The PDK used here is ASAP7 with modified .lib files: the timing, capacitance and power values were changed, while the .lef, .gds and wire RC files are unchanged. All results below are for the modified .lib, and differ from what the original PDK gives.

<file path="src/rtl/crc_frame_pkg.sv">
// Shared constants for the per-frame CRC engine: mode values, FSM encoding,
// default frame geometry and the common non-reflected polynomials.
package crc_frame_pkg;

    localparam logic MAP   = 1'b1;
    localparam logic DEMAP = 1'b0;

    typedef enum logic {
        ACCUM = 1'b0,
        EMIT  = 1'b1
    } crc_state_t;

    localparam int DEF_OH_COLS  = 16;
    localparam int DEF_CRC_COL  = 1040;
    localparam int DEF_LAST_ROW = 3;

    localparam logic [31:0] CRC8_POLY  = 32'h0000_0007;
    localparam logic [31:0] CRC16_POLY = 32'h0000_1021;
    localparam logic [31:0] CRC32_POLY = 32'h04C1_1DB7;

endpackage

</file>
<file path="src/rtl/crc_frame_engine_byte_step.sv">
// One byte of a non-reflected CRC: eight serial shift/XOR steps, MSB of the
// data byte first, polynomial with implicit x^CRC_W term.
module crc_byte_step #(
    parameter int          CRC_W = 8,
    parameter logic [31:0] POLY  = 32'h07
) (
    input  logic [CRC_W-1:0] crc_in,
    input  logic [7:0]       data,
    output logic [CRC_W-1:0] crc_out
);

    localparam logic [CRC_W-1:0] P = POLY[CRC_W-1:0];

    logic [CRC_W-1:0] sh;

    always_comb begin
        sh = crc_in;
        for (int i = 7; i >= 0; i--) begin
            if (sh[CRC_W-1] ^ data[i]) sh = {sh[CRC_W-2:0], 1'b0} ^ P;
            else                       sh = {sh[CRC_W-2:0], 1'b0};
        end
        crc_out = sh;
    end

endmodule

</file>
<file path="src/rtl/crc_frame_engine.sv">
// Per-frame CRC generator (MAP) / checker (DEMAP) with a 1-cycle line path.
// Optional macro CRC_FRAME_ENGINE_INJECT_EN adds a one-shot CRC corruption.
module crc_frame_engine
    import crc_frame_pkg::*;
#(
    parameter int          MAP_MODE  = 1,
    parameter int          CRC_W     = 8,
    parameter logic [31:0] POLY      = CRC8_POLY,
    parameter logic [31:0] INIT      = 32'hFFFF_FFFF,
    parameter int          ROW_W     = 2,
    parameter int          COL_W     = 11,
    parameter int          OH_COLS   = DEF_OH_COLS,
    parameter int          CRC_COL   = DEF_CRC_COL,
    parameter int          ERR_CNT_W = 16
) (
    input  logic                                  i_clk,
    input  logic                                  i_rst,
    input  logic [((ROW_W > 0) ? ROW_W : 1)-1:0] i_row_cnt,
    input  logic [COL_W-1:0]                      i_col_cnt,
    input  logic [7:0]                            i_frame_data,
    input  logic                                  i_frame_data_valid,
    input  logic                                  i_frame_data_fas,
    input  logic                                  i_crc_inject,
    input  logic                                  i_err_cnt_clr,
    output logic [7:0]                            o_frame_data,
    output logic                                  o_frame_data_valid,
    output logic                                  o_frame_data_fas,
    output logic [CRC_W-1:0]                      o_crc_val,
    output logic                                  o_crc_err,
    output logic                                  o_crc_err_valid,
    output logic [ERR_CNT_W-1:0]                  o_crc_err_cnt
);

    localparam int               CRC_BYTES = CRC_W / 8;
    localparam int               RW        = (ROW_W > 0) ? ROW_W : 1;
    localparam logic [RW-1:0]    LAST_ROW  = RW'((1 << ROW_W) - 1);
    localparam bit               IS_MAP    = (MAP_MODE == int'(MAP));
    localparam logic [CRC_W-1:0] INIT_V    = INIT[CRC_W-1:0];

    // Line handshake: i_frame_data_valid qualifies a byte; there is no
    // backpressure, and valid/fas/data all leave exactly one cycle later.
    crc_state_t       state_q, state_d;
    logic [CRC_W-1:0] acc_q, snap_q, step_in, step_out, cur_snap;
    logic [2:0]       idx_q, idx_d;
    logic             sticky_q, sticky_d;
    logic [31:0]      col32, k32;
    logic             is_sof, is_pay, is_crc, crc_first, emit_byte, cur_emit, last;
    logic             mism, err_now, err_valid_d;
    logic [7:0]       snap_byte, inj_mask, data_d;

    always_comb begin
        col32     = 32'(i_col_cnt);
        k32       = col32 - 32'(CRC_COL);
        is_sof    = i_frame_data_valid && (i_row_cnt == '0) && (col32 == 0);
        is_pay    = i_frame_data_valid && (col32 >= 32'(OH_COLS)) && (col32 < 32'(CRC_COL));
        is_crc    = i_frame_data_valid && (i_row_cnt == LAST_ROW) &&
                    (col32 >= 32'(CRC_COL)) && (k32 < 32'(CRC_BYTES));
        crc_first = is_crc && (state_q == ACCUM) && (k32 == 0);
        // Only the expected next CRC byte advances EMIT; skipped bytes stall it.
        emit_byte = is_crc && (state_q == EMIT) && (k32 == 32'(idx_q));
        cur_emit  = crc_first || emit_byte;
        last      = cur_emit && (k32 == 32'(CRC_BYTES - 1));
        cur_snap  = crc_first ? acc_q : snap_q;
        snap_byte = 8'(cur_snap >> (8 * (CRC_BYTES - 1 - int'(k32[1:0]))));
        mism      = cur_emit && (i_frame_data != snap_byte);
        err_now   = ((state_q == EMIT) && sticky_q) || mism;
        step_in   = is_sof ? INIT_V : acc_q;
    end

    crc_byte_step #(
        .CRC_W (CRC_W),
        .POLY  (POLY)
    ) u_step (
        .crc_in  (step_in),
        .data    (i_frame_data),
        .crc_out (step_out)
    );

`ifdef CRC_FRAME_ENGINE_INJECT_EN
    logic inj_q;

    always_ff @(posedge i_clk) begin
        if (i_rst)                      inj_q <= 1'b0;
        else if (IS_MAP && i_crc_inject) inj_q <= 1'b1;
        else if (IS_MAP && last)         inj_q <= 1'b0;
    end

    assign inj_mask = {7'b0, inj_q};
`else
    logic unused_inject;
    assign unused_inject = i_crc_inject;
    assign inj_mask      = 8'h00;
`endif

    always_ff @(posedge i_clk) begin
        if (i_rst) state_q <= ACCUM;
        else       state_q <= state_d;
    end

    always_comb begin
        state_d = state_q;
        case (state_q)
            ACCUM:   if (crc_first && !last) state_d = EMIT;
            EMIT:    if (is_sof || last)     state_d = ACCUM;
            default: state_d = ACCUM;
        endcase
    end

    always_comb begin
        idx_d       = idx_q;
        sticky_d    = sticky_q;
        data_d      = i_frame_data;
        err_valid_d = !IS_MAP && last;
        if (last || ((state_q == EMIT) && is_sof)) begin
            idx_d    = '0;
            sticky_d = 1'b0;
        end else if (cur_emit) begin
            idx_d    = 3'(k32) + 3'd1;
            sticky_d = err_now;
        end
        if (IS_MAP && cur_emit) data_d = snap_byte ^ (last ? inj_mask : 8'h00);
    end

    always_ff @(posedge i_clk) begin
        if (i_rst) begin
            acc_q              <= INIT_V;
            snap_q             <= '0;
            idx_q              <= '0;
            sticky_q           <= 1'b0;
            o_frame_data       <= '0;
            o_frame_data_valid <= 1'b0;
            o_frame_data_fas   <= 1'b0;
            o_crc_val          <= INIT_V;
            o_crc_err          <= 1'b0;
            o_crc_err_valid    <= 1'b0;
            o_crc_err_cnt      <= '0;
        end else begin
            if (is_pay)      acc_q <= step_out;
            else if (is_sof) acc_q <= INIT_V;
            if (crc_first) begin
                snap_q    <= acc_q;
                o_crc_val <= acc_q;
            end
            idx_q              <= idx_d;
            sticky_q           <= sticky_d;
            o_frame_data       <= data_d;
            o_frame_data_valid <= i_frame_data_valid;
            o_frame_data_fas   <= i_frame_data_fas;
            o_crc_err_valid    <= err_valid_d;
            if (err_valid_d) o_crc_err <= err_now;
            // A clear in the same cycle as an error wins.
            if (i_err_cnt_clr)
                o_crc_err_cnt <= '0;
            else if (err_valid_d && err_now && !(&o_crc_err_cnt))
                o_crc_err_cnt <= o_crc_err_cnt + ERR_CNT_W'(1);
        end
    end

endmodule

</file>
<file path="config.mk">
export PLATFORM = asap7
export DESIGN_NAME = crc_frame_engine
export DESIGN_NICKNAME = d
export VERILOG_FILES = /design/src/rtl/crc_frame_pkg.sv /design/src/rtl/crc_frame_engine_byte_step.sv /design/src/rtl/crc_frame_engine.sv
export SDC_FILE = /design/constraint.sdc
export NUM_CORES = 1
export LEC_CHECK = 0
export BUFFER_PORTS_ARGS = -buffer_cell BUFx2_ASAP7_75t_R
export CORE_UTILIZATION = 45
export CORNER = TC
export CTS_BUF_LIST = BUFx8_ASAP7_75t_R
export DETAILED_ROUTE_END_ITERATION = 7
export PLACE_DENSITY = 0.78
export SYNTH_ARGS = -nofsm -noshare
export SYNTH_HDL_FRONTEND = slang
export SYNTH_HIERARCHICAL = 1
export SYNTH_MINIMUM_KEEP_SIZE = 0
export SYNTH_SLANG_ARGS = --single-unit
export TC_NLDM_LIB_FILES = /design/modified/asap7sc7p5t_AO_RVT_TT_nldm_211120.lib /design/modified/asap7sc7p5t_INVBUF_RVT_TT_nldm_220122.lib /design/modified/asap7sc7p5t_OA_RVT_TT_nldm_211120.lib /design/modified/asap7sc7p5t_SIMPLE_RVT_TT_nldm_211120.lib /design/modified/asap7sc7p5t_SEQ_RVT_TT_nldm_220123.lib
</file>
<file path="constraint.sdc">
# times in ps, capacitances in fF
create_clock -name i_clk -period 1510 [get_ports i_clk]
set_input_delay 302 -clock i_clk [delete_from_list [all_inputs] [get_ports i_clk]]
set_output_delay 302 -clock i_clk [all_outputs]
set_load 2 [all_outputs]
</file>
<file path="asap7_excerpts/config.mk">
# Some lines of asap7/config.mk
# The design's config.mk overrides what is set with ?=.
export DONT_USE_CELLS          = *x1p*_ASAP7* *xp*_ASAP7*
export DONT_USE_CELLS          += SDF* ICG*
export IO_PLACER_H             ?= M4
export IO_PLACER_V             ?= M5
export PLACE_DENSITY ?= 0.60
export MIN_ROUTING_LAYER       ?= M2
export MIN_CLK_ROUTING_LAYER   ?= M4
export MAX_ROUTING_LAYER       ?= M7
</file>
<file path="asap7_excerpts/tech.lef">
# Some lines of asap7/lef/asap7_tech_1x_201209.lef
LAYER M1
  TYPE ROUTING ;
  DIRECTION VERTICAL ;
  PITCH 0.036 ;
  WIDTH 0.018 ;
END M1
LAYER M2
  TYPE ROUTING ;
  DIRECTION HORIZONTAL ;
  WIDTH 0.018 ;
  PITCH 0.045 0.036 ;
END M2
LAYER M3
  TYPE ROUTING ;
  DIRECTION VERTICAL ;
  PITCH 0.036 ;
  WIDTH 0.018 ;
END M3
LAYER M4
  TYPE ROUTING ;
  DIRECTION HORIZONTAL ;
  PITCH 0.048 ;
  WIDTH 0.024 ;
END M4
LAYER M5
  TYPE ROUTING ;
  DIRECTION VERTICAL ;
  PITCH 0.048 ;
  WIDTH 0.024 ;
END M5
LAYER M6
  TYPE ROUTING ;
  DIRECTION HORIZONTAL ;
  PITCH 0.064 ;
  WIDTH 0.032 ;
END M6
LAYER M7
  TYPE ROUTING ;
  DIRECTION VERTICAL ;
  PITCH 0.064 ;
  WIDTH 0.032 ;
  TYPE ROUTING ;
  DIRECTION VERTICAL ;
END M7
# Some lines of asap7/lef/asap7sc7p5t_28_R_1x_220121a.lef
SITE asap7sc7p5t
  CLASS CORE ;
  SIZE 0.054 BY 0.270 ;
END asap7sc7p5t
</file>
<file path="asap7_excerpts/setRC.tcl">
# Some lines of asap7/setRC.tcl
# kohm/um and fF/um, for estimates until the routed wires are extracted.
set_layer_rc -layer M2 -resistance 4.62311E-02 -capacitance 1.84542E-01
set_layer_rc -layer M3 -resistance 3.63251E-02 -capacitance 1.53955E-01
set_layer_rc -layer M4 -resistance 2.03083E-02 -capacitance 1.89434E-01
set_layer_rc -layer M5 -resistance 1.93005E-02 -capacitance 1.71593E-01
set_layer_rc -layer M6 -resistance 1.18619E-02 -capacitance 1.76146E-01
set_layer_rc -layer M7 -resistance 1.25311E-02 -capacitance 1.47030E-01
set_wire_rc -signal -resistance 3.23151E-02 -capacitance 1.73323E-01
set_wire_rc -clock -resistance 5.13971E-02 -capacitance 1.44549E-01
</file>
<file path="asap7_excerpts/modified/cells.lib">
/* Modified .lib (not the original ASAP7 values) */
/* Excerpt of the modified library that the flow read. Cells: for some kinds of gate, the type with
   the most instances after synthesis (run 1). Some cells of the worst setup path after layout (run
   1) are included. Delay tables are given for some arcs of that path, cut to the rows and columns
   near its slews and loads. Of an arc's conditions, only those that set its delay on the path are
   kept. The other tables are samples, cut to their first index points. All files have the units and
   conditions of the first. Other cells, attributes and tables are omitted. */
/* /design/modified/asap7sc7p5t_AO_RVT_TT_nldm_211120.lib (modified) */
library (asap7sc7p5t_AO_RVT_TT_nldm_211120) {
  delay_model : table_lookup;
  capacitive_load_unit (1,ff);
  leakage_power_unit : "1pW";
  time_unit : "1ps";
  voltage_unit : "1V";
  nom_voltage : 0.7;
  lu_table_template (delay_template_7x7_x1) {
    variable_1 : input_net_transition;
    variable_2 : total_output_net_capacitance;
  }
  power_lut_template (power_template_7x7_x1) {
    variable_1 : input_transition_time;
    variable_2 : total_output_net_capacitance;
  }
  cell (AO21x1_ASAP7_75t_R) {
    area : 0.08748;
    leakage_power () {
      value : 69.1598;
    }
    pin (Y) {
      direction : output;
      function : "(A1 * A2) + (B)";
      max_capacitance : 46.08;
      timing () {
        related_pin : "A1";
        timing_sense : positive_unate;
        timing_type : combinational;
        cell_rise (delay_template_7x7_x1) {
          index_1 ("40, 80");
          index_2 ("0.72, 1.44");
          values ( \
            "33.187, 37.9938", \
            "39.5682, 44.519" \
          );
        }
      }
      internal_power () {
        related_pin : "B";
        when : "(!A1 * !A2)";
        rise_power (power_template_7x7_x1) {
          index_1 ("5, 10");
          index_2 ("0.72, 1.44, 2.88");
          values ( \
            "0.0859112, 0.0893571, 0.0921783", \
            "0.0823752, 0.0856264, 0.0885513" \
          );
        }
      }
    }
    pin (A1) {
      direction : input;
      capacitance : 0.800676;
    }
    pin (A2) {
      direction : input;
      capacitance : 0.820829;
    }
    pin (B) {
      direction : input;
      capacitance : 0.821861;
    }
  }
}
/* /design/modified/asap7sc7p5t_INVBUF_RVT_TT_nldm_220122.lib (modified) */
library (asap7sc7p5t_INVBUF_RVT_TT_nldm_211120) {
  lu_table_template (delay_template_7x7_x1) {
    variable_1 : input_net_transition;
    variable_2 : total_output_net_capacitance;
  }
  cell (BUFx2_ASAP7_75t_R) {
    area : 0.0729;
    leakage_power () {
      value : 105.048;
    }
    pin (Y) {
      direction : output;
      function : "A";
      max_capacitance : 92.16;
      timing () {
        related_pin : "A";
        timing_sense : positive_unate;
        timing_type : combinational;
        cell_fall (delay_template_7x7_x1) {
          index_1 ("5, 10");
          index_2 ("2.88, 5.76, 11.52");
          values ( \
            "26.6819, 33.2078, 45.2088", \
            "28.7986, 35.3252, 47.3268" \
          );
        }
      }
    }
    pin (A) {
      direction : input;
      capacitance : 0.598392;
    }
  }
  cell (INVx1_ASAP7_75t_R) {
    area : 0.04374;
    leakage_power () {
      value : 28.1373;
    }
    pin (Y) {
      direction : output;
      function : "!A";
      max_capacitance : 46.08;
      timing () {
        related_pin : "A";
        timing_sense : negative_unate;
        timing_type : combinational;
        cell_fall (delay_template_7x7_x1) {
          index_1 ("20, 40");
          index_2 ("0.72, 1.44");
          values ( \
            "13.6432, 18.0553", \
            "17.9132, 24.0605" \
          );
        }
      }
    }
    pin (A) {
      direction : input;
      capacitance : 0.576533;
    }
  }
}
/* /design/modified/asap7sc7p5t_SIMPLE_RVT_TT_nldm_211120.lib (modified) */
library (asap7sc7p5t_SIMPLE_RVT_TT_nldm_211120) {
  lu_table_template (delay_template_7x7_x1) {
    variable_1 : input_net_transition;
    variable_2 : total_output_net_capacitance;
  }
  power_lut_template (power_template_7x7_x1) {
    variable_1 : input_transition_time;
    variable_2 : total_output_net_capacitance;
  }
  cell (AND4x1_ASAP7_75t_R) {
    area : 0.10206;
    pin (Y) {
      direction : output;
      function : "(A * B * C * D)";
      max_capacitance : 46.08;
      timing () {
        related_pin : "D";
        timing_sense : positive_unate;
        timing_type : combinational;
        cell_rise (delay_template_7x7_x1) {
          index_1 ("10, 20, 40, 80, 160");
          index_2 ("2.88, 5.76, 11.52, 23.04");
          values ( \
            "63.706, 82.5028, 117.881, 187.557", \
            "66.0729, 84.8581, 120.265, 189.942", \
            "70.1735, 89.001, 124.424, 194.105", \
            "76.5246, 95.6568, 131.33, 201.079", \
            "85.9199, 105.273, 141.159, 211.4" \
          );
        }
      }
    }
    pin (A) {
      direction : input;
      capacitance : 0.743275;
    }
    pin (B) {
      direction : input;
      capacitance : 0.690651;
    }
    pin (C) {
      direction : input;
      capacitance : 0.68663;
    }
    pin (D) {
      direction : input;
      capacitance : 0.709724;
    }
  }
  cell (AND5x1_ASAP7_75t_R) {
    area : 0.11664;
    leakage_power () {
      value : 63.3395;
    }
    pin (Y) {
      direction : output;
      function : "(A * B * C * D * E)";
      max_capacitance : 368.64;
    }
    pin (A) {
      direction : input;
      capacitance : 0.644317;
    }
    pin (B) {
      direction : input;
      capacitance : 0.584577;
    }
    pin (C) {
      direction : input;
      capacitance : 0.583417;
    }
    pin (D) {
      direction : input;
      capacitance : 0.585216;
    }
    pin (E) {
      direction : input;
      capacitance : 0.63128;
    }
  }
  cell (NAND2x1_ASAP7_75t_R) {
    area : 0.08748;
    leakage_power () {
      value : 46.5301;
    }
    pin (Y) {
      direction : output;
      function : "(!A) + (!B)";
      max_capacitance : 46.08;
      timing () {
        related_pin : "A";
        timing_sense : negative_unate;
        timing_type : combinational;
        cell_rise (delay_template_7x7_x1) {
          index_1 ("20, 40");
          index_2 ("0.72, 1.44");
          values ( \
            "26.3037, 31.32", \
            "35.6236, 42.2849" \
          );
        }
      }
      internal_power () {
        related_pin : "B";
        rise_power (power_template_7x7_x1) {
          index_1 ("5, 10");
          index_2 ("0.72, 1.44, 2.88");
          values ( \
            "0.178383, 0.185479, 0.191227", \
            "0.171366, 0.176925, 0.183356" \
          );
        }
      }
    }
    pin (A) {
      direction : input;
      capacitance : 1.23773;
    }
    pin (B) {
      direction : input;
      capacitance : 1.23791;
    }
  }
  cell (NOR2x1_ASAP7_75t_R) {
    area : 0.08748;
    pin (Y) {
      direction : output;
      function : "(!A * !B)";
      max_capacitance : 46.08;
      timing () {
        related_pin : "A";
        timing_sense : negative_unate;
        timing_type : combinational;
        cell_rise (delay_template_7x7_x1) {
          index_1 ("10, 20");
          index_2 ("0.72, 1.44");
          values ( \
            "11.8069, 14.9027", \
            "14.4205, 17.8654" \
          );
        }
      }
    }
    pin (A) {
      direction : input;
      capacitance : 1.08147;
    }
    pin (B) {
      direction : input;
      capacitance : 1.09855;
    }
  }
  cell (NOR3x1_ASAP7_75t_R) {
    area : 0.16038;
    leakage_power () {
      value : 71.2014;
    }
    pin (Y) {
      direction : output;
      function : "(!A * !B * !C)";
      max_capacitance : 46.08;
    }
    pin (A) {
      direction : input;
      capacitance : 1.42111;
    }
    pin (B) {
      direction : input;
      capacitance : 1.38047;
    }
    pin (C) {
      direction : input;
      capacitance : 1.33402;
    }
  }
  cell (OR2x2_ASAP7_75t_R) {
    area : 0.08748;
    pin (Y) {
      direction : output;
      function : "(A) + (B)";
      max_capacitance : 92.16;
      timing () {
        related_pin : "B";
        timing_sense : positive_unate;
        timing_type : combinational;
        cell_rise (delay_template_7x7_x1) {
          index_1 ("160, 320");
          index_2 ("1.44, 2.88, 5.76");
          values ( \
            "52.4513, 56.787, 64.0112", \
            "67.9337, 72.9574, 80.5304" \
          );
        }
      }
    }
    pin (A) {
      direction : input;
      capacitance : 0.633396;
    }
    pin (B) {
      direction : input;
      capacitance : 0.650955;
    }
  }
  cell (OR3x1_ASAP7_75t_R) {
    area : 0.08748;
    leakage_power () {
      value : 81.0049;
    }
    pin (Y) {
      direction : output;
      function : "(A) + (B) + (C)";
      max_capacitance : 46.08;
    }
    pin (A) {
      direction : input;
      capacitance : 0.739386;
    }
    pin (B) {
      direction : input;
      capacitance : 0.691328;
    }
    pin (C) {
      direction : input;
      capacitance : 0.691685;
    }
  }
  cell (TIELOx1_ASAP7_75t_R) {
    area : 0.04374;
    leakage_power () {
      value : 1.09269;
    }
    pin (L) {
      direction : output;
      function : "0";
    }
  }
  cell (XNOR2x1_ASAP7_75t_R) {
    area : 0.17496;
    leakage_power () {
      value : 164.967;
    }
    pin (Y) {
      direction : output;
      function : "(A * B) + (!A * !B)";
      max_capacitance : 46.08;
      timing () {
        related_pin : "B";
        timing_sense : positive_unate;
        timing_type : combinational;
        when : "A";
        cell_rise (delay_template_7x7_x1) {
          index_1 ("10, 20, 40");
          index_2 ("0.72, 1.44");
          values ( \
            "28.9205, 31.8505", \
            "32.1886, 35.0491", \
            "37.4519, 40.4378" \
          );
        }
      }
    }
    pin (A) {
      direction : input;
      capacitance : 1.56515;
    }
    pin (B) {
      direction : input;
      capacitance : 1.56184;
    }
  }
}
/* /design/modified/asap7sc7p5t_SEQ_RVT_TT_nldm_220123.lib (modified) */
library (asap7sc7p5t_SEQ_RVT_TT_nldm_220123) {
  lu_table_template (delay_template_7x7) {
    variable_1 : input_net_transition;
    variable_2 : total_output_net_capacitance;
  }
  power_lut_template (passive_power_template_7x1) {
    variable_1 : input_transition_time;
  }
  cell (DFFHQNx1_ASAP7_75t_R) {
    area : 0.2916;
    leakage_power () {
      value : 142.437;
    }
    pin (QN) {
      direction : output;
      function : "IQN";
      max_capacitance : 46.08;
      timing () {
        related_pin : "CLK";
        timing_sense : non_unate;
        timing_type : rising_edge;
        cell_rise (delay_template_7x7) {
          index_1 ("5, 10");
          index_2 ("0.72, 1.44, 2.88");
          values ( \
            "46.4167, 51.2409, 59.098", \
            "48.1252, 52.9548, 60.8135" \
          );
        }
      }
    }
    pin (CLK) {
      direction : input;
      capacitance : 0.469989;
      internal_power () {
        when : "(!D * !QN)";
        fall_power (passive_power_template_7x1) {
          index_1 ("5, 10, 20");
          values ( \
            "0.407424, 0.404988, 0.400799" \
          );
        }
      }
    }
    pin (D) {
      direction : input;
      capacitance : 0.553234;
    }
    ff (IQN,IQNN) {
      clocked_on : "CLK";
      next_state : "!D";
    }
  }
}
</file>
The following results are with the modified .lib, not the original.
=== Use of the excerpt's cells after synthesis (run 1) ===
{| class="wikitable"
|+ Instances and area
! cell !! count !! area of all instances (um^2)
|-
| INVx1 || 44 || 1.925
|-
| DFFHQNx1 || 38 || 11.081
|-
| NAND2x1 || 27 || 2.362
|-
| AO21x1 || 24 || 2.100
|-
| BUFx2 || 24 || 1.750
|-
| XNOR2x1 || 9 || 1.575
|-
| OR3x1 || 9 || 0.787
|-
| AND5x1 || 8 || 0.933
|-
| OR2x2 || 8 || 0.700
|-
| AND4x1 || 5 || 0.510
|-
| NOR3x1 || 2 || 0.321
|-
| NOR2x1 || 1 || 0.087
|-
| TIELOx1 || 1 || 0.044
|-
| other types (22) || 58 || 8.267
|-
| all cells || 258 || 32.440
|}

=== Cell delays on the worst setup path of the routed design (run 1) ===
Loads are pin plus wire capacitance. Wire resistance can move a delay away from a plain table lookup.

* Kind: input -> register
* Arrival at the input port: 302.0 ps

{| class="wikitable"
|+ Arc by arc
! cell !! pins !! edges !! wire delay to the input (ps) !! input transition (ps) !! fanout !! load capacitance (fF) !! arc delay (ps) !! arrival at the output (ps)
|-
| BUFx2 || A->Y || fall->fall || 0.0 || 0.1 || 3 || 2.94 || 24.7 || 326.7
|-
| NOR2x1 || A->Y || fall->rise || 0.2 || 18.4 || 1 || 0.76 || 14.2 || 341.1
|-
| AND4x1 || D->Y || rise->rise || 0.1 || 14.9 || 10 || 7.68 || 94.6 || 435.7
|-
| AND4x1 || D->Y || rise->rise || 0.6 || 117.5 || 18 || 15.28 || 157.2 || 593.5
|-
| OR2x2 || B->Y || rise->rise || 3.1 || 224.7 || 1 || 1.09 || 57.6 || 654.2
|-
| XNOR2x2 || A->Y || rise->fall || 0.1 || 18.0 || 3 || 4.55 || 63.1 || 717.4
|-
| XOR2x2 || A->Y || fall->rise || 0.6 || 33.1 || 1 || 1.62 || 57.7 || 775.7
|-
| XNOR2x1 || B->Y || rise->rise || 0.1 || 19.3 || 1 || 0.63 || 31.6 || 807.4
|-
| INVx1 || A->Y || rise->fall || 0.0 || 29.9 || 1 || 1.25 || 19.6 || 827.1
|-
| NAND2x1 || A->Y || fall->rise || 0.1 || 21.3 || 1 || 0.89 || 28.1 || 855.2
|-
| AO21x1 || A1->Y || rise->rise || 0.1 || 71.3 || 1 || 0.70 || 38.0 || 893.3
|}

* Arrival: 893.4 ps
* Data required time: 1557.3 ps
* Slack: 663.9 ps

The following results are with the modified .lib, not the original.
==> flow_summary.toml, run 1 <==
[die]
core_area_sq_um = 70.5
num_rows = 31
io_pins = 63
die_h_um = 10.5
dieArea_sq_um = 110
initial_core_util_pct = 46.0
fp.dieW_um = 10.5

[placement]
port_buffers = 42
hpwl_um = 419
globalplace.congestion = 0.537
place_inst = 350

[pwr]
leakagePower_nw = 19.2
ir_drop_uv = 521
p_total_mw = 0.0648
power.density_mw_per_mm2 = 1760

[timing]
worst_pin_slew_ps = 256
rsz0062_at_grt = "false"
fmax_mhz = 1180
fin_worst_skew_ps = 2.72
relSlewSlack_pct = 19.9
period_share_pct = 56.0
finalSetupViolCount = 0
hold_viol = 0
slew_viol_final = 0
min_period_ps = 846
finalSetupTns_ps = 0

[finish]
stdcell_count = 358
drive_gt1_share_pct = 28.0
multi_input_area_sq_um = 16.8
area_growth_pct = 13.2
final_cell_mix = "44 x INVx1, 42 x BUFx2, 38 x DFFHQNx1"
final_nets = 322
diodes = 0
final_common_cell = "INVx1"
regArea_sq_um = 11.1
num-fill-cells = 389

[clocking]
hold_buffers = 0
ctsResizeCount = 0
clk_pin_slew_ps = 19
cts_buffer_depth = 2
cts-root-buf = "BUFx8"
clock_latency_ps = 61
cts_buffers = 5
cts_setup_buffers = 0
tritoncts = "built"
clock-sinks = 38
cts_max_level = 2

[drt]
drt-pass1-iter-count = 3
vias_per_cell = 5.73
first_iter_violations = 27
route.detailed.drc = 0
wl_um = 529
post_drt_wl_per_cell_um = 1.48
ant_nets = 0
vias = 2051

[worst_setup_path]
critPathCaptureType = "flip-flop"
crit_required_ps = 1557
crit_fanout = 18
crit_arrival_ps = 893
crit_path_start_kind = "primary input"
path_class = "in -> reg"
regToRegSetupSlack_ps = 1061

[synth]
synthesis.area_sq_um = 32.4
synth-simple-area-share_pct = 23.8
synth_xor_area_share_pct = 12.4
ys_seq_elements = 38
synth_compound_area_share_pct = 15.5
ys_seq_area_share_pct = 34.2
synth_cell_type_count = 35
synthAdderAreaFrac_pct = 0
synth_comb_area_leader = "simple AND/OR/NAND/NOR gates"
yosys_warnings = 33
syn_inst = 258
avgSynthCellArea_sq_um = 0.126

[global_routing]
grt_usage_pct = 6.14
grt_pass1_wl_um = 885
grt_pass1_vias = 2102
grt_max_degree = 19
overflow = 0

[run]
maxCapViolations = 0

[status]
run_status = "complete, no violations"

[hold_path]
min-delay-path-class = "reg -> reg"
registers in the layout, summed over array words and instances (netlist names):
| name | cells |
|---|---|
| state_q | 1 |
| acc_q | 8 |
| o_frame_data_fas | 1 |
| o_frame_data_valid | 1 |
| idx_q | 3 |
| o_frame_data | 8 |
| snap_q | 8 |
| o_crc_val | 8 |
kinds of logic (layout without fill, tap and decap cells):
kind of cell / after synthesis / count (layout)
XOR/XNOR: 24 / 24
buffers and inverters: 74 / 95
AND/OR/NAND/NOR: 76 / 76
flip-flops: 38 / 38
other: 1 / 18
AO/OA/AOI/OAI: 45 / 45
metal layers:
| metal | vias up | track usage (%) | wire length, um |
|---|---|---|---|
| M1 | 853 | - | - |
| M3 | 116 | 12.7 | 256 |
| M4 | 46 | 2.17 | 54 |
| M2 | 1036 | 11.6 | 173 |
| M6 | 0 | 0 | 0 |
| M5 | 0 | 3.59 | 45 |
| M7 | - | 0 | 0 |
synth_stat cells, drive strengths merged:
| library cell | number | area (sq um) |
|---|---|---|
| NOR3 | 3 | 0.612 |
| AND2 | 6 | 0.525 |
| DFFHQN | 38 | 11.1 |
| INV | 44 | 1.92 |
| BUF | 30 | 2.62 |
| OR4 | 2 | 0.219 |
| AOI22 | 1 | 0.146 |
| OR5 | 2 | 0.233 |
| AOI211 | 8 | 1.40 |
| AO21 | 26 | 2.30 |
| AOI21 | 9 | 1.05 |
| AND3 | 2 | 0.175 |
| AND4 | 6 | 0.627 |
| AND5 | 9 | 1.22 |
| OR3 | 9 | 0.787 |
| NOR2 | 1 | 0.0875 |
| AO22 | 1 | 0.131 |
| OR2 | 8 | 0.700 |
| TIELO | 1 | 0.0437 |
| XOR2 | 9 | 1.49 |
| NAND3 | 1 | 0.160 |
| NAND2 | 27 | 2.36 |
| XNOR2 | 15 | 2.54 |
where the power goes:
group	internal (mW)	switching [mW]	leakage [nW]
Combinational	0.00895	0.0131	12.9
Sequential	0.0224	0.000662	5.16
Clock	0.00891	0.0107	1.20
through the flow:
stage               cell area [sq um]  setup WS (ps)  hold WS [ps]  utilization (%)
detailed placement               35.5            598          72.5             50.4
floorplan                        33.2            685          67.9                -
CTS                              36.7            665          71.9             52.1
global placement                 35.5            603          72.1             50.4
finish                           36.7            664          71.4             52.1
global route                     36.7            644          75.3             52.1
worst max-delay path, stage by stage:
cell	delay (ps)
BUFx2	25
NOR2x1	14
AND4x1	95
AND4x1	157
OR2x2	58
XNOR2x2	63
XOR2x2	58
XNOR2x1	32
INVx1	20
NAND2x1	28
AO21x1	38
final timing paths:
kind	startpoint	endpoint	cells after the start
max	i_col_cnt[2]	acc_q[3]$_SDFF_PP1_	11
min	snap_q[7]$_SDFF_PP0_	snap_q[7]$_SDFF_PP0_	1
max reg2reg	idx_q[2]$_SDFFE_PP0P_	o_frame_data[4]$_SDFF_PP0_	5
min reg2reg	snap_q[7]$_SDFF_PP0_	snap_q[7]$_SDFF_PP0_	1
final cells by class:
class	count	share of cell area [%]
multi-input combinational	145	45.7
tap	62	4.92
sequential	38	30.2
timing repair buffer	43	8.57
clock inverter	2	0.437
inverter	44	5.24
tie	18	2.14
clock buffer	6	2.86
Note: power is estimated with default switching activity, not from simulation.
==> run 2: changes to the inputs <==
PLACE_DENSITY = 0.81   (was 0.78)
clock period = 765 ps   (was 1510 ps; I/O delays follow)
The following results are with the modified .lib, not the original.
==> run 2 against run 1 <==
- core utilization increased by 0.10 points
- clock-buffer cell count fell by 1
- power up 92%
- final cell count rose by 0.56%
- critical path depth grew 1
- routed wire length fell by 2.5%
- clock power up 78%
- register-to-register slack lost 740 ps
- design area up 0.20%
- die area is the same
- critical path type unchanged
- largest power group unchanged
- highest routed layer unchanged
==> flow_summary.toml, run 2 (synthesis gave the netlist of run 1 again) <==
[drt]
drt-pass1-iter-count = 2
vias = 2100
route.detailed.drc = 0
m3_length_um = 246
vias_per_cell = 5.83
first_iter_violations = 12
ant_nets = 0
post_drt_wl_per_cell_um = 1.43
wl_m4_um = 51
wl_um = 516
wl_m2_um = 180

[global_routing]
grt_max_degree = 19
overflow = 0
grt_pass1_vias = 2020
grt_pass1_wl_um = 860
grt_usage_pct = 5.93

[clocking]
cts_buffers = 5
clk_pin_slew_ps = 18
hold_buffers = 0
ctsResizeCount = 0
cts_buffer_depth = 2
cts_max_level = 2
tritoncts = "built"
cts-root-buf = "BUFx8"
cts_setup_buffers = 0
clock-sinks = 38
clock_latency_ps = 60

[timing]
slew_viol_final = 0
hold_viol = 0
fmax_mhz = 1730
finalSetupViolCount = 0
finalSetupTns_ps = 0
relSlewSlack_pct = 12.6
period_share_pct = 75.5
fin_worst_skew_ps = 2.90
worst_pin_slew_ps = 280
min_period_ps = 578
rsz0062_at_grt = "false"

[finish]
final_util_pct = 52.2
area_growth_pct = 13.4
final_cell_mix = "44 x INVx1, 42 x BUFx2, 38 x DFFHQNx1"
final_nets = 325
design_area_sq_um = 36.8
stdcell_count = 360
final_common_cell = "INVx1"
drive_gt1_share_pct = 28.5
diodes = 0

[pwr]
p_total_mw = 0.124
power.density_mw_per_mm2 = 3380
leakagePower_nw = 19.5
ir_drop_uv = 1010

[status]
run_status = "complete, no violations"

[placement]
hpwl_um = 420
place_area_sq_um = 35.8
port_buffers = 42
place_inst = 353
globalplace.congestion = 0.515

[hold_path]
hold_start = "snap_q[3]$_SDFF_PP0_"
min-delay-path-class = "reg -> reg"

[worst_setup_path]
critPathCaptureType = "flip-flop"
crit_start = "i_col_cnt[2]"
crit_required_ps = 813
crit_arrival_ps = 626
reg2reg_from = "idx_q[1]$_SDFFE_PP0P_"
crit_path_start_kind = "primary input"
path_class = "in -> reg"
crit_fanout = 18

[run]
maxCapViolations = 0

[die]
dieArea_sq_um = 110
num_rows = 31
core_area_sq_um = 70.5
die_h_um = 10.5
io_pins = 63
initial_core_util_pct = 46.0
fp.dieW_um = 10.5
[run 2: changes by cell type in the layout (fill, tap and decap cells not counted)]
cell,delta
INVx3,+1
BUFx8,-1
BUFx3,+3
INVx4,-1
[run 2: where the power goes]
group / switching [mW] / leakage [nW] / internal [mW]
logic: 0.0259 / 13.3 / 0.0178
clock network: 0.0203 / 1.00 / 0.0148
registers: 0.00128 / 5.16 / 0.0443
[run 2: final cells by class]
cell class                 count  area (sq um)
inverter                      44          1.92
timing repair buffer          46          3.41
tie                           18         0.787
clock inverter                 2         0.146
tap                           62          1.81
multi-input combinational    145          16.8
sequential                    38          11.1
clock buffer                   5         0.875
fill                         354          33.7
[run 2: final timing paths]
| check | cells after the start | to | slack [ps] |
|---|---|---|---|
| hold / removal | 1 | snap_q[3]$_SDFF_PP0_ | 71 |
| hold reg to reg | 1 | snap_q[3]$_SDFF_PP0_ | 71 |
| setup / recovery | 12 | acc_q[1]$_SDFF_PP1_ | 187 |
| setup reg to reg | 5 | o_frame_data[4]$_SDFF_PP0_ | 321 |
[run 2: layer usage]
metal | part of all wire (%) | global-route usage [%]
M4 | 9.9 | 1.87
M3 | 48 | 11.9
M2 | 35 | 12.1
M5 | 7.4 | 3.14
M6 | 0 | 0
M7 | 0 | 0
[run 2: worst max-delay path, stage by stage]
cell and delay (ps):
BUFx2 25, NOR2x1 14, AND4x1 56, AND4x1 53
BUFx3 48, OR2x2 38, XOR2x1 39, XNOR2x1 55
XNOR2x1 49, INVx1 22, NAND2x1 31, AO21x1 38
[run 2: through the flow]
step	setup WS (ps)	hold slack, ps
floorplan	89.4	67.9
global placement	121	72.1
detailed placement	118	71.9
CTS	186	71.3
global route	169	74.4
finish	187	71.2
